--- config.mk ---
export PLATFORM = ihp-sg13g2
export DESIGN_NAME = dom_rnd_gen
export DESIGN_NICKNAME = d
export VERILOG_FILES = /design/src/rtl/dom_rnd_gen.sv
export SDC_FILE = /design/constraint.sdc
export NUM_CORES = 1
export LEC_CHECK = 0
export BUFFER_PORTS_ARGS = -buffer_cell sg13g2_buf_2
export CAP_MARGIN = 20
export CORE_MARGIN = 20
export CORE_UTILIZATION = 30
export CTS_CLUSTER_DIAMETER = 30
export DETAILED_ROUTE_END_ITERATION = 12
export PLACE_DENSITY_LB_ADDON = 0.25
export SYNTH_ARGS = -nofsm -noshare
export SYNTH_HDL_FRONTEND = slang
export SYNTH_SLANG_ARGS = --single-unit
--- constraint.sdc ---
create_clock -name clk -period 1.2 [get_ports clk]
set_input_delay 0.12 -clock clk [delete_from_list [all_inputs] [get_ports clk]]
set_output_delay 0.12 -clock clk [all_outputs]
set_load 0.005 [all_outputs]
--- src/rtl/dom_rnd_gen.sv ---
// Fresh-randomness source for DOM masked gates: L parallel 32-bit Fibonacci LFSR lanes,
// seeded word by word, warmed up, then stepped once per consumed output. Macro DOM_RND_RESEED_EN adds auto-reseed.
module dom_rnd_gen #(
  parameter int D        = 2,
  parameter int W        = 1,
  parameter int Z        = D * (D - 1) / 2,
  parameter int WARM     = 16,
  parameter int RESEED_N = 1024,
  localparam int RW      = W * Z,
  localparam int L       = (RW + 31) / 32
) (
  input  logic          clk,
  input  logic          rst_n,
  input  logic [31:0]   seed_i,
  input  logic          seed_valid_i,
  output logic          seed_ready_o,
  input  logic          reseed_i,
  output logic [RW-1:0] rnd_o,
  output logic          rnd_valid_o,
  input  logic          rnd_ready_i,
  output logic          reseed_req_o
);

  localparam logic [1:0] ST_SEED = 2'd0;
  localparam logic [1:0] ST_WARM = 2'd1;
  localparam logic [1:0] ST_RUN  = 2'd2;

  localparam int IDX_W = (L > 1) ? $clog2(L) : 1;
  localparam logic [IDX_W-1:0] IDX_LAST = IDX_W'(L - 1);
  localparam logic [IDX_W-1:0] IDX_ONE  = IDX_W'(1);
  localparam logic [IDX_W-1:0] IDX_ZERO = IDX_W'(0);
  localparam logic [7:0]       WARM_LAST = 8'(WARM - 1);

  function automatic logic [31:0] lfsr_step(input logic [31:0] s);
    return {s[30:0], s[31] ^ s[21] ^ s[1] ^ s[0]};
  endfunction

  function automatic logic [L-1:0][31:0] lfsr_step_all(input logic [L-1:0][31:0] v);
    logic [L-1:0][31:0] r;
    for (int i = 0; i < L; i++) begin
      r[i] = lfsr_step(v[i]);
    end
    return r;
  endfunction

  // An all-zero lane would lock the LFSR, so a zero seed word is promoted to 1.
  function automatic logic [31:0] seed_fix(input logic [31:0] s);
    return (s == 32'h0) ? 32'h1 : s;
  endfunction

  logic [1:0]         state_q, state_d;
  logic [IDX_W-1:0]   idx_q, idx_d;
  logic [7:0]         warm_q, warm_d;
  logic [L-1:0][31:0] lane_q, lane_d;
  logic               handshake_s;

  assign handshake_s = (state_q == ST_RUN) && rnd_ready_i;

`ifdef DOM_RND_RESEED_EN
  localparam int CNT_W = $clog2(RESEED_N + 1);
  localparam logic [CNT_W-1:0] CNT_LAST = CNT_W'(RESEED_N - 1);
  localparam logic [CNT_W-1:0] CNT_ONE  = CNT_W'(1);
  localparam logic [CNT_W-1:0] CNT_ZERO = CNT_W'(0);

  logic [CNT_W-1:0] cnt_q, cnt_d;
  logic             auto_reseed_s;

  assign auto_reseed_s = handshake_s && (cnt_q == CNT_LAST);

  // Output counter: cleared whenever the next state is SEED, else counts handshakes.
  always_comb begin
    if (state_d == ST_SEED) begin
      cnt_d = CNT_ZERO;
    end else if (handshake_s) begin
      cnt_d = cnt_q + CNT_ONE;
    end else begin
      cnt_d = cnt_q;
    end
  end

  // Output counter register.
  always_ff @(posedge clk or negedge rst_n) begin
    if (!rst_n) begin
      cnt_q <= CNT_ZERO;
    end else begin
      cnt_q <= cnt_d;
    end
  end
`else
  logic auto_reseed_s;
  assign auto_reseed_s = 1'b0;
`endif

  // Next-state logic for the SEED / WARM / RUN sequencer and the lanes.
  always_comb begin
    state_d = state_q;
    idx_d   = idx_q;
    warm_d  = warm_q;
    lane_d  = lane_q;
    case (state_q)
      ST_SEED: begin
        warm_d = 8'd0;
        if (seed_valid_i) begin
          lane_d[idx_q] = seed_fix(seed_i);
          if (idx_q == IDX_LAST) begin
            state_d = ST_WARM;
            idx_d   = IDX_ZERO;
          end else begin
            idx_d = idx_q + IDX_ONE;
          end
        end else begin
          idx_d = idx_q;
        end
      end
      ST_WARM: begin
        lane_d = lfsr_step_all(lane_q);
        if (warm_q == WARM_LAST) begin
          state_d = ST_RUN;
          warm_d  = 8'd0;
        end else begin
          warm_d = warm_q + 8'd1;
        end
      end
      ST_RUN: begin
        // The step for a handshake still happens when the same cycle leaves RUN.
        if (handshake_s) begin
          lane_d = lfsr_step_all(lane_q);
        end else begin
          lane_d = lane_q;
        end
        if (reseed_i || auto_reseed_s) begin
          state_d = ST_SEED;
          idx_d   = IDX_ZERO;
        end else begin
          state_d = ST_RUN;
        end
      end
      default: begin
        state_d = ST_SEED;
        idx_d   = IDX_ZERO;
        warm_d  = 8'd0;
      end
    endcase
  end

  // State, index, warm counter and lane registers.
  always_ff @(posedge clk or negedge rst_n) begin
    if (!rst_n) begin
      state_q <= ST_SEED;
      idx_q   <= IDX_ZERO;
      warm_q  <= 8'd0;
      lane_q  <= {L{32'h1}};
    end else begin
      state_q <= state_d;
      idx_q   <= idx_d;
      warm_q  <= warm_d;
      lane_q  <= lane_d;
    end
  end

  assign seed_ready_o = (state_q == ST_SEED);
  assign reseed_req_o = (state_q == ST_SEED);
  assign rnd_valid_o  = (state_q == ST_RUN);
  assign rnd_o        = RW'(lane_q);

endmodule

==> metrics.md, run 1 <==
| Metric | Value |
|---|---|
| Clk sinks | 42 |
| Final min period | 1110 ps |
| Largest net degree at the start of global routing | 9 |
| Post-synth top flop | dfrbpq_1 |
| Peak VDD IR | between 15 and 20 mV |
| Via count of the routed design | 1804 |
| I/O pin cnt | around 40 |
| Cell with the most instances after synthesis | dfrbpq_1 |
| Max Slew Vio Count | 0 |
| MaxCap Viol Count | 0 |
| DR WL Metal4 | around 26 um |
| Routing usage on Metal3 | 7.31% |
| Synth top area share | just under 50% |
| FILL cells | 880 |
| Setup CP Type | reg2reg |
| Worst path required time | 1310 ps |
| Metal2 Use GR | 10.2% |
| Fraction of layout cells with a size suffix above 1 | about a third |
| Cts hold-fix bufs | 0 |
| Yosys cell types | 27 |
| Buf/Inv on CP | 2 |
| Die width | roughly 160 um |
| CP max stage cell | dfrbpq_1 |
| Global placer's final weighted congestion | roughly 0.5 |
| Initial Util | between 30% and 40% |
| Yosys reg bits | 42 |
| IO buf count | 40 |
| CTS buffer count | 9 |
| CP cell instances | nand2b_2 -> nor2b_2 -> buf_8 -> buf_1 -> a21oi_2 -> o21ai_1 |
| Unrepaired setup endpoints after global routing | no |
| Storage cell area | 2060 um^2 |
| Layout Nets | about 350 |
| Post-Route WL | roughly 7400 um |
| Final cell count without fillers | 316 |
| CTS tree | built |
| CP delay by family, top | buffers and inverters |
| Setup violations, final | 0 |
| DR WL Metal3 | 3490 um |
| Antenna violations before repair | 0 |
| Router iterations before antenna repair | 4 |
| GRT Metal4 Usage | 0% |
| Routed vias/inst | about 5.7 |
| Worst slew pin tran | 244 ps |
| Post-layout power | around 5800 uW |
| Clk buf depth | 2 |
| Area grow syn2layout | 12.6% |
| Max-fanout violation count | 0 |
| GRT busiest layer | Metal2 |
| HPWL after detailed placement | between 5000 and 6000 um |
| Pwr dens | about 1200 nW/um^2 |
| Final hold vios | 0 |
| Syn nets | roughly 280 |
| Hold WC Path Type | in2reg |
| First-pass GRT wire length | 12200 um |
| Total GRT Usage | between 4 and 5% |
| Tapcells | 0 |
| Synthesized area | approximately 4200 um^2 |
| Wire length on Metal2 | 3920 um |
| Relative slew slack | around 90% |
| Status | finished clean |
| Critical Path Start Type | register |
| Worst EP arrival | 1220 ps |
| Clock latency on the worst-skew pair | 240 ps |
| Max FO, Critical Path | 7 |
| Slowest cell delay on critical path | approximately 240 ps |
| Crit. End Element | register |
| Sequential-to-total area share from yosys stat | about half |
| Die area | between 20000 and 30000 um^2 |
| Antenna-violating nets left | 0 |
| Multi-input logic area | about 1900 um^2 |
| Die Y | 159 um |
| Fin crit share | ~90% |
| Core area | ~13000 um^2 |
| Instance count of the mapped netlist | around 240 |
| Number of global-route vias before repair | around 2.0k |
| DRC Markers | 0 |
| DP Cell Count | 301 |
| Setup bufs post-CTS | 0 |
| Synth area leader | dfrbpq_1 |
| Cell row count | 30 |
| Final Skew | between 5 and 6 ps |
| Lkg Pwr | 0.563 uW |
| Overflow left after global routing | 0 |
| F_max | ~900 MHz |
| # diodes | 0 |
| Commonest cells post-synth | 42 x dfrbpq_1, 38 x nand2_1, 38 x o21ai_1 |
| Htree depth | 3 |
| Largest cells by area after synthesis | dfrbpq_1 49%, a21oi_2 9.3%, o21ai_1 8.1%, nand2_1 6.5%, nor2b_1 4.5% |
| Mean post-synth cell area | 17.5 um^2 |
| Clk root buf | buf_4 |
| Yosys warning count | 1 |
| Setup TNS Final | 0 ps |
| DR WL/cell | around 24 um |
| DR iter-0 viols | 94 |
| Worst-path clk slew | 50 ps |
## state kept, by name (all words and copies together), names as in the netlist
register	count
state_q	2
lane_q	32
warm_q	8
## layout make-up
| class | count | share of cell area [%] |
|---|---|---|
| Clock inverter | 6 | 0.685 |
| Multi-Input combinational cell | 181 | 38.8 |
| Inverter | 3 | 0.342 |
| Clock buffer | 9 | 2.74 |
| Sequential cell | 42 | 43.1 |
| Timing Repair Buffer | 75 | 14.3 |
## per-stage QoR
stage	instance area (um^2)	utilization (%)	hold slack [ps]	setup WS [ps]
finish	4770	35.5	82.3	88.3
global route	4770	35.5	61.4	1.94
CTS	4760	35.4	77.1	40.7
global placement	4600	34.2	271	50.8
detailed placement	4600	34.2	275	45.6
floorplan	4230	-	217	260
## logic make-up (layout without fill, tap and decap cells)
logic type             after synthesis  count (layout)  share of synthesized area [%]
AND/OR/NAND/NOR                    101             101                           21.8
AO/OA/AOI/OAI                       71              71                           18.8
flip-flops                          42              42                           48.6
buffers and inverters               19              93                           7.80
XOR/XNOR                             9               9                           3.08
## report_power, final
part | internal, uW | switching [uW]
registers | 2820 | 241
clock network | 290 | 330
logic | 1050 | 1050
total | 4170 | 1620
## routing by layer
metal | part of all wire (%) | up-vias
Metal5 | 0 | -
Metal4 | 0.35 | 0
Metal1 | - | 1002
Metal3 | 47 | 8
Metal2 | 53 | 794
## path summary, 6_finish.rpt
check	to	startpoint	slack [ps]	depth (start not counted)
worst max-delay path	lane_q[8]	state_q[1]	90	6
worst min-delay path	lane_q[30]	seed_i[30]	80	3
worst max register to register	lane_q[8]	state_q[1]	90	6
worst min register to register	lane_q[9]	lane_q[9]	290	2
max in group asynchronous	lane_q[17]	rst_n	730	3
min in group asynchronous	lane_q[30]	rst_n	110	1
## repair_timing
action,CTS,global route
resized for setup,0,4
setup endpoints to repair,0,26
endpoints found under the hold margin,0,0
## worst min-delay path, delay by kind of cell
family	cells	cell delay, ps
buf+inv	1	70
compound gates	2	100
## layout by cell type (no fill, tap or decap), types with 2 or more instances in the layout
cell,count
a21oi_1,4
a21oi_2,28
buf_1,24
buf_2,48
buf_4,9
buf_8,3
dfrbpq_1,42
inv_1,9
nand2_1,38
nand3_1,3
nand4_1,3
nor2_1,6
nor2_2,2
nor2b_1,21
nor2b_2,12
nor3_1,2
nor4_1,9
o21ai_1,38
xnor2_1,5
xor2_1,4
No activity file was read; power rests on OpenSTA's default activity.
==> run 2, diff against run 1 <==
--- a/config.mk
+++ b/config.mk
@@ -8,10 +8,11 @@
 export BUFFER_PORTS_ARGS = -buffer_cell sg13g2_buf_2
 export CAP_MARGIN = 20
 export CORE_MARGIN = 20
-export CORE_UTILIZATION = 30
+export CORE_UTILIZATION = 35
 export CTS_CLUSTER_DIAMETER = 30
 export DETAILED_ROUTE_END_ITERATION = 12
 export PLACE_DENSITY_LB_ADDON = 0.25
+export SLEW_MARGIN = 0
 export SYNTH_ARGS = -nofsm -noshare
 export SYNTH_HDL_FRONTEND = slang
 export SYNTH_SLANG_ARGS = --single-unit
==> run 2 against run 1 <==
Against the previous run:
- clock-buffer cell count is the same
- non-clock buffer count shrank 1
- maximum frequency grew 3.5%
- sequential share of layout area shrank 0.59 points
- hold slack gained 4.8 ps
- critical path type unchanged
==> metrics.md, run 2 (synthesized netlist as in run 1, its figures left out) <==
| Metric | Value |
|---|---|
| Largest net degree at the start of global routing | 9 |
| CTS buffer count | 9 |
| Beginning of the critical path | state_q[1] |
| Relative slew slack | ~90% |
| MaxCap Viol Count | 0 |
| Final min period | around 1100 ps |
| Via count of the routed design | ~1.8k |
| DR WL/cell | 23.1 um |
| DP Area | between 4000 and 5000 um^2 |
| FILL cells | 738 |
| CTS tree | built |
| Setup TNS Final | 0 ps |
| Biggest register | lane_q |
| Clk sinks | 42 |
| Core area | approximately 12000 um^2 |
| Hold path depth | 3 |
| Final hold vios | 0 |
| Reg2Reg Depth | 6 |
| DRC Markers | 0 |
| Max reg flops | 32 |
| Clk root buf | buf_4 |
| DR WL Metal4 | 27 um |
| Lkg Pwr | between 0.4 and 0.5 uW |
| Pwr dens | 1230 nW/um^2 |
| IO buf count | 40 |
| Finished Cell Area | slightly below 5000 um^2 |
| Switching power | roughly 1600 uW |
| Antenna violations before repair | 0 |
| Storage cell area | between 2000 and 2500 um^2 |
| Unrepaired setup endpoints after global routing | no |
| Global placer's final weighted congestion | roughly 0.49 |
| Clk buf depth | 2 |
| Total GRT Usage | under 10% |
| Antenna-violating nets left | 0 |
| Tapcells | 0 |
| Fraction of layout cells with a size suffix above 1 | between 30% and 40% |
| Hold WC Path Type | in2reg |
| Routed vias/inst | ~5.6 |
| Power share of the clock group | 10.5% |
| Part of the power in registers | ~52% |
| Fin crit share | 89.5% |
| Top flop regs | lane_q x32, warm_q x8, state_q x2 |
| Worst slew pin tran | about 240 ps |
| Worst path required time | between 1000 and 1500 ps |
| Wire length on Metal2 | approximately 4200 um |
| DR iter-0 viols | 84 |
| DR WL Metal3 | between 3000 and 4000 um |
| Die width | ~150 um |
| Clock latency on the worst-skew pair | around 230 ps |
| Int Power | between 4000 and 5000 uW |
| Cts hold-fix bufs | 0 |
| Layout Nets | 348 |
| Max Slew Vio Count | 0 |
| Post-layout power | between 5000 and 6000 uW |
| Setup violations, final | 0 |
| Switch share | ~27% |
| Final Skew | a little under 3 ps |
| Post-Route WL | 7270 um |
| Max-fanout violation count | 0 |
| Most frequent cells in the layout | 50 x buf_2, 41 x dfrbpq_1, 38 x nand2_1, 38 x o21ai_1, 28 x a21oi_2 |
| Worst-path clk slew | 50 ps |
| Max FO, Critical Path | 7 |
| # diodes | 0 |
| Number of global-route vias before repair | around 1.9k |
| Cell row count | 28 |
| F_max | around 930 MHz |
| Die Y | 150 um |
| Most common cell after layout, fill and taps aside | buf_2 |
| Area grow syn2layout | 14.3% |
| DP Cell Count | between 200 and 300 |
| Final cell count without fillers | 315 |
| I/O pin cnt | 41 |
| Critical Path Start Type | register |
| Multi-input logic area | 1850 um^2 |
| Htree depth | 3 |
| Gate power share | between 30 and 40% |
| Setup CP Type | reg2reg |
| Smallest hold slack | approximately 87 ps |
| HPWL after detailed placement | 5780 um |
| Reg2reg start | state_q[1] |
| Die area | around 22000 um^2 |
| Worst EP arrival | between 1000 and 1500 ps |
| Initial Util | 36.6% |
| Overflow left after global routing | 0 |
| Peak VDD IR | between 10 and 15 mV |
| Hold Crit Start | seed_i[30] |
| First-pass GRT wire length | about 12000 um |
| Crit. End Element | register |
| Router iterations before antenna repair | 4 |
| Status | finished clean |
[run 2: layer usage]
metal	track usage [%]	vias to the layer above	share of wire (%)
Metal1	-	1004	-
Metal2	12.0	765	57
Metal3	7.18	8	42
Metal4	0	0	0.37
Metal5	0	-	0
[run 2: stage by stage]
step | util [%] | setup WS (ps)
2_1_floorplan | - | 260
3_3_place_gp | 40.1 | 68.5
3_5_place_dp | 40.1 | 34.2
4_1_cts | 41.6 | 7.73
5_1_grt | 41.8 | 29.3
6_report | 41.8 | 126
[run 2: final timing paths]
path | endpoint | slack (ps)
worst max-delay path | lane_q[13] | 130
worst min-delay path | lane_q[30] | 90
worst max register to register | lane_q[13] | 130
worst min register to register | lane_q[3] | 280
max in group asynchronous | lane_q[3] | 700
min in group asynchronous | lane_q[30] | 130
[run 2: area by class of cell]
class	count	area share, %
multi-input combinational	181	38.3
sequential	42	42.5
clock inverter	6	0.675
inverter	3	0.337
clock buffer	9	2.70
timing repair buffer	74	15.5
[run 2: power by group through the flow]
stage / logic (uW) / clock network, uW / registers [uW]
floorplan: 1900 / 0 / 3020
CTS: 2260 / 644 / 3070
global placement: 2210 / 0 / 3090
global route: 2490 / 704 / 3110
finish: 2250 / 620 / 3060
detailed placement: 2250 / 0 / 3090
[run 2: critical path, cell delays in order, from the launching register on]
cell      delay (ps)
dfrbpq_2         220
nand2b_2         100
nor2b_2          170
buf_4            160
buf_2            140
a21oi_2           80
o21ai_1           80
[run 2: repair_timing]
item | 4_1_cts | 5_1_grt
resized for setup | 0 | 5
setup buffers | 0 | 2
setup endpoints to repair | 0 | 25
==> run 3, diff against run 2 <==
--- a/config.mk
+++ b/config.mk
@@ -7,6 +7,8 @@
 export LEC_CHECK = 0
 export BUFFER_PORTS_ARGS = -buffer_cell sg13g2_buf_2
 export CAP_MARGIN = 20
+export CELL_PAD_IN_SITES_DETAIL_PLACEMENT = 1
+export CELL_PAD_IN_SITES_GLOBAL_PLACEMENT = 1
 export CORE_MARGIN = 20
 export CORE_UTILIZATION = 35
 export CTS_CLUSTER_DIAMETER = 30
==> run 3 against run 2 <==
Against the previous run:
- die area stayed put
- first-iteration DRC count down 33%
- sequential power barely moved
- total power down 0.80%
- wire length rose by 8.7%
- critical path type unchanged
- hold slack worse by 1.4 ps
- non-clock buffer count is 2 lower
- setup slack lost 25 ps
- clock power grew 2%
- sequential share of layout area grew 0.40 points
- critical path depth unchanged
- global-route usage grew 0.43 points
==> metrics.md, run 3 (synthesized netlist as in run 1, its figures left out) <==
| Metric | Value |
|---|---|
| Status | finished clean |
| Crit. End Element | register |
| DR iter-0 viols | between 50 and 60 |
| Die Y | ~150 um |
| HPWL after detailed placement | 6290 um |
| Area grow syn2layout | 13.2% |
| Clk buf depth | 2 |
| Biggest register | lane_q |
| CTS buffer count | 9 |
| Metal2 Use GR | 13.5% |
| Antenna-violating nets left | 0 |
| Setup violations, final | 0 |
| # diodes | 0 |
| CTS tree | built |
| Reg2reg start | state_q[1] |
| Antenna violations before repair | 0 |
| Peak VDD IR | 12.9 mV |
| Most common cell after layout, fill and taps aside | buf_2 |
| Tapcells | 0 |
| Top flop regs | lane_q x32, warm_q x8, state_q x2 |
| Smallest hold slack | 85.7 ps |
| Setup bufs post-CTS | 0 |
| Overflow left after global routing | 0 |
| Worst-path clk slew | ~50 ps |
| Final Skew | ~5.3 ps |
| Largest net degree at the start of global routing | 9 |
| DRC Markers | 0 |
| Total GRT Usage | around 5% |
| Global placer's final weighted congestion | slightly below 0.5 |
| Relative slew slack | around nine tenths |
| F_max | 909 MHz |
| Cts hold-fix bufs | 0 |
| Max reg flops | 32 |
| First-pass GRT wire length | approximately 12000 um |
| Htree depth | 3 |
| DR WL Metal3 | around 3300 um |
| Fin crit share | slightly above 90% |
| Critical Path Start Type | register |
| Die area | between 20000 and 25000 um^2 |
| I/O pin cnt | 41 |
| Via count of the routed design | around 1.8k |
| Number of global-route vias before repair | roughly 2.0k |
| Die width | between 100 and 150 um |
| Unrepaired setup endpoints after global routing | no |
| Clk root buf | buf_4 |
| Final hold vios | 0 |
| IO buf count | 40 |
| Beginning of the critical path | state_q[1] |
| Worst EP arrival | ~1200 ps |
| Setup TNS Final | 0 ps |
| Max FO, Critical Path | 8 |
| Most frequent cells in the layout | 51 x buf_2, 42 x dfrbpq_1, 38 x nand2_1, 38 x o21ai_1, 28 x a21oi_2 |
| Hold Crit Start | seed_i[10] |
| Max Slew Vio Count | 0 |
| Routing usage on Metal3 | 7.47% |
| Worst path required time | roughly 1300 ps |
| Final min period | 1100 ps |
| MaxCap Viol Count | 0 |
| Core area | around 12000 um^2 |
| Post-Route WL | about 7900 um |
| Fraction of layout cells with a size suffix above 1 | 35.5% |
| Lkg Pwr | around 0.42 uW |
| DR WL/cell | approximately 25 um |
| Cell row count | 28 |
| Clock latency on the worst-skew pair | approximately 230 ps |
| Router iterations before antenna repair | 4 |
| Hold WC Path Type | in2reg |
| Initial Util | around 37% |
| Worst slew pin tran | about 240 ps |
| Max-fanout violation count | 0 |
| Setup CP Type | reg2reg |
| DR WL Metal4 | around 39 um |
| GRT Metal4 Usage | 0% |
| Routed vias/inst | 5.79 |
| Layout Nets | between 300 and 400 |
| Clk sinks | 42 |
| GRT busiest layer | Metal2 |
| Pwr dens | around 1200 nW/um^2 |
| Wire length on Metal2 | approximately 4600 um |
[run 3: cell count changes in the layout (fill, tap and decap cells not counted)]
cell      delta
dfrbpq_2     -1
buf_4        +2
dfrbpq_1     +1
buf_1        -2
buf_8        -3
buf_2        +1
[run 3: critical path, stage by stage (launching register included)]
cell	delay (ps)
dfrbpq_1	240
nand2b_2	120
nor2b_2	130
buf_2	140
buf_2	170
a21oi_2	80
o21ai_1	80
[run 3: report_power, final]
group | internal (uW) | switching [uW]
combinational | 1090 | 1100
sequential | 2820 | 242
clock | 291 | 338
[run 3: through the flow]
| step | instances | cell area [um^2] | worst slack, ps | total power (uW) | utilization [%] |
|---|---|---|---|---|---|
| floorplan | 242 | 4230 | 260 | 4920 | - |
| global placement | 298 | 4620 | 155 | 5230 | 39.9 |
| detailed placement | 298 | 4620 | 97.6 | 5290 | 39.9 |
| CTS | 313 | 4780 | 94.4 | 5930 | 41.3 |
| global route | 313 | 4790 | 15.5 | 6270 | 41.4 |
| finish | 313 | 4790 | 100 | 5890 | 41.4 |
[run 3: cell type report]
cell class / count / area [um^2]
Timing Repair Buffer: 72 / 702
Sequential cell: 42 / 2060
Multi-Input combinational cell: 181 / 1850
Fill cell: 816 / 6790
Inverter: 3 / 16.3
Clock buffer: 9 / 131
Clock inverter: 6 / 32.7
[run 3: final timing paths]
| check | endpoint | slack, ps | cells past startpoint |
|---|---|---|---|
| worst max-delay path | lane_q[9] | 100 | 6 |
| min in group asynchronous | lane_q[6] | 120 | 1 |
| worst max register to register | lane_q[9] | 100 | 6 |
| max in group asynchronous | lane_q[27] | 740 | 3 |
| worst min register to register | lane_q[16] | 280 | 2 |
| worst min-delay path | lane_q[10] | 90 | 3 |
[run 3: routing by layer]
layer / vias to the layer above / share of wire (%)
Metal1: 995 / -
Metal2: 805 / 58
Metal5: - / 0
Metal4: 0 / 0.49
Metal3: 12 / 42
[run 3: what timing repair did]
action	4_1_cts	5_1_grt
endpoints found under the hold margin	0	0
endpoints found under the setup margin	0	9
resized for setup	0	2
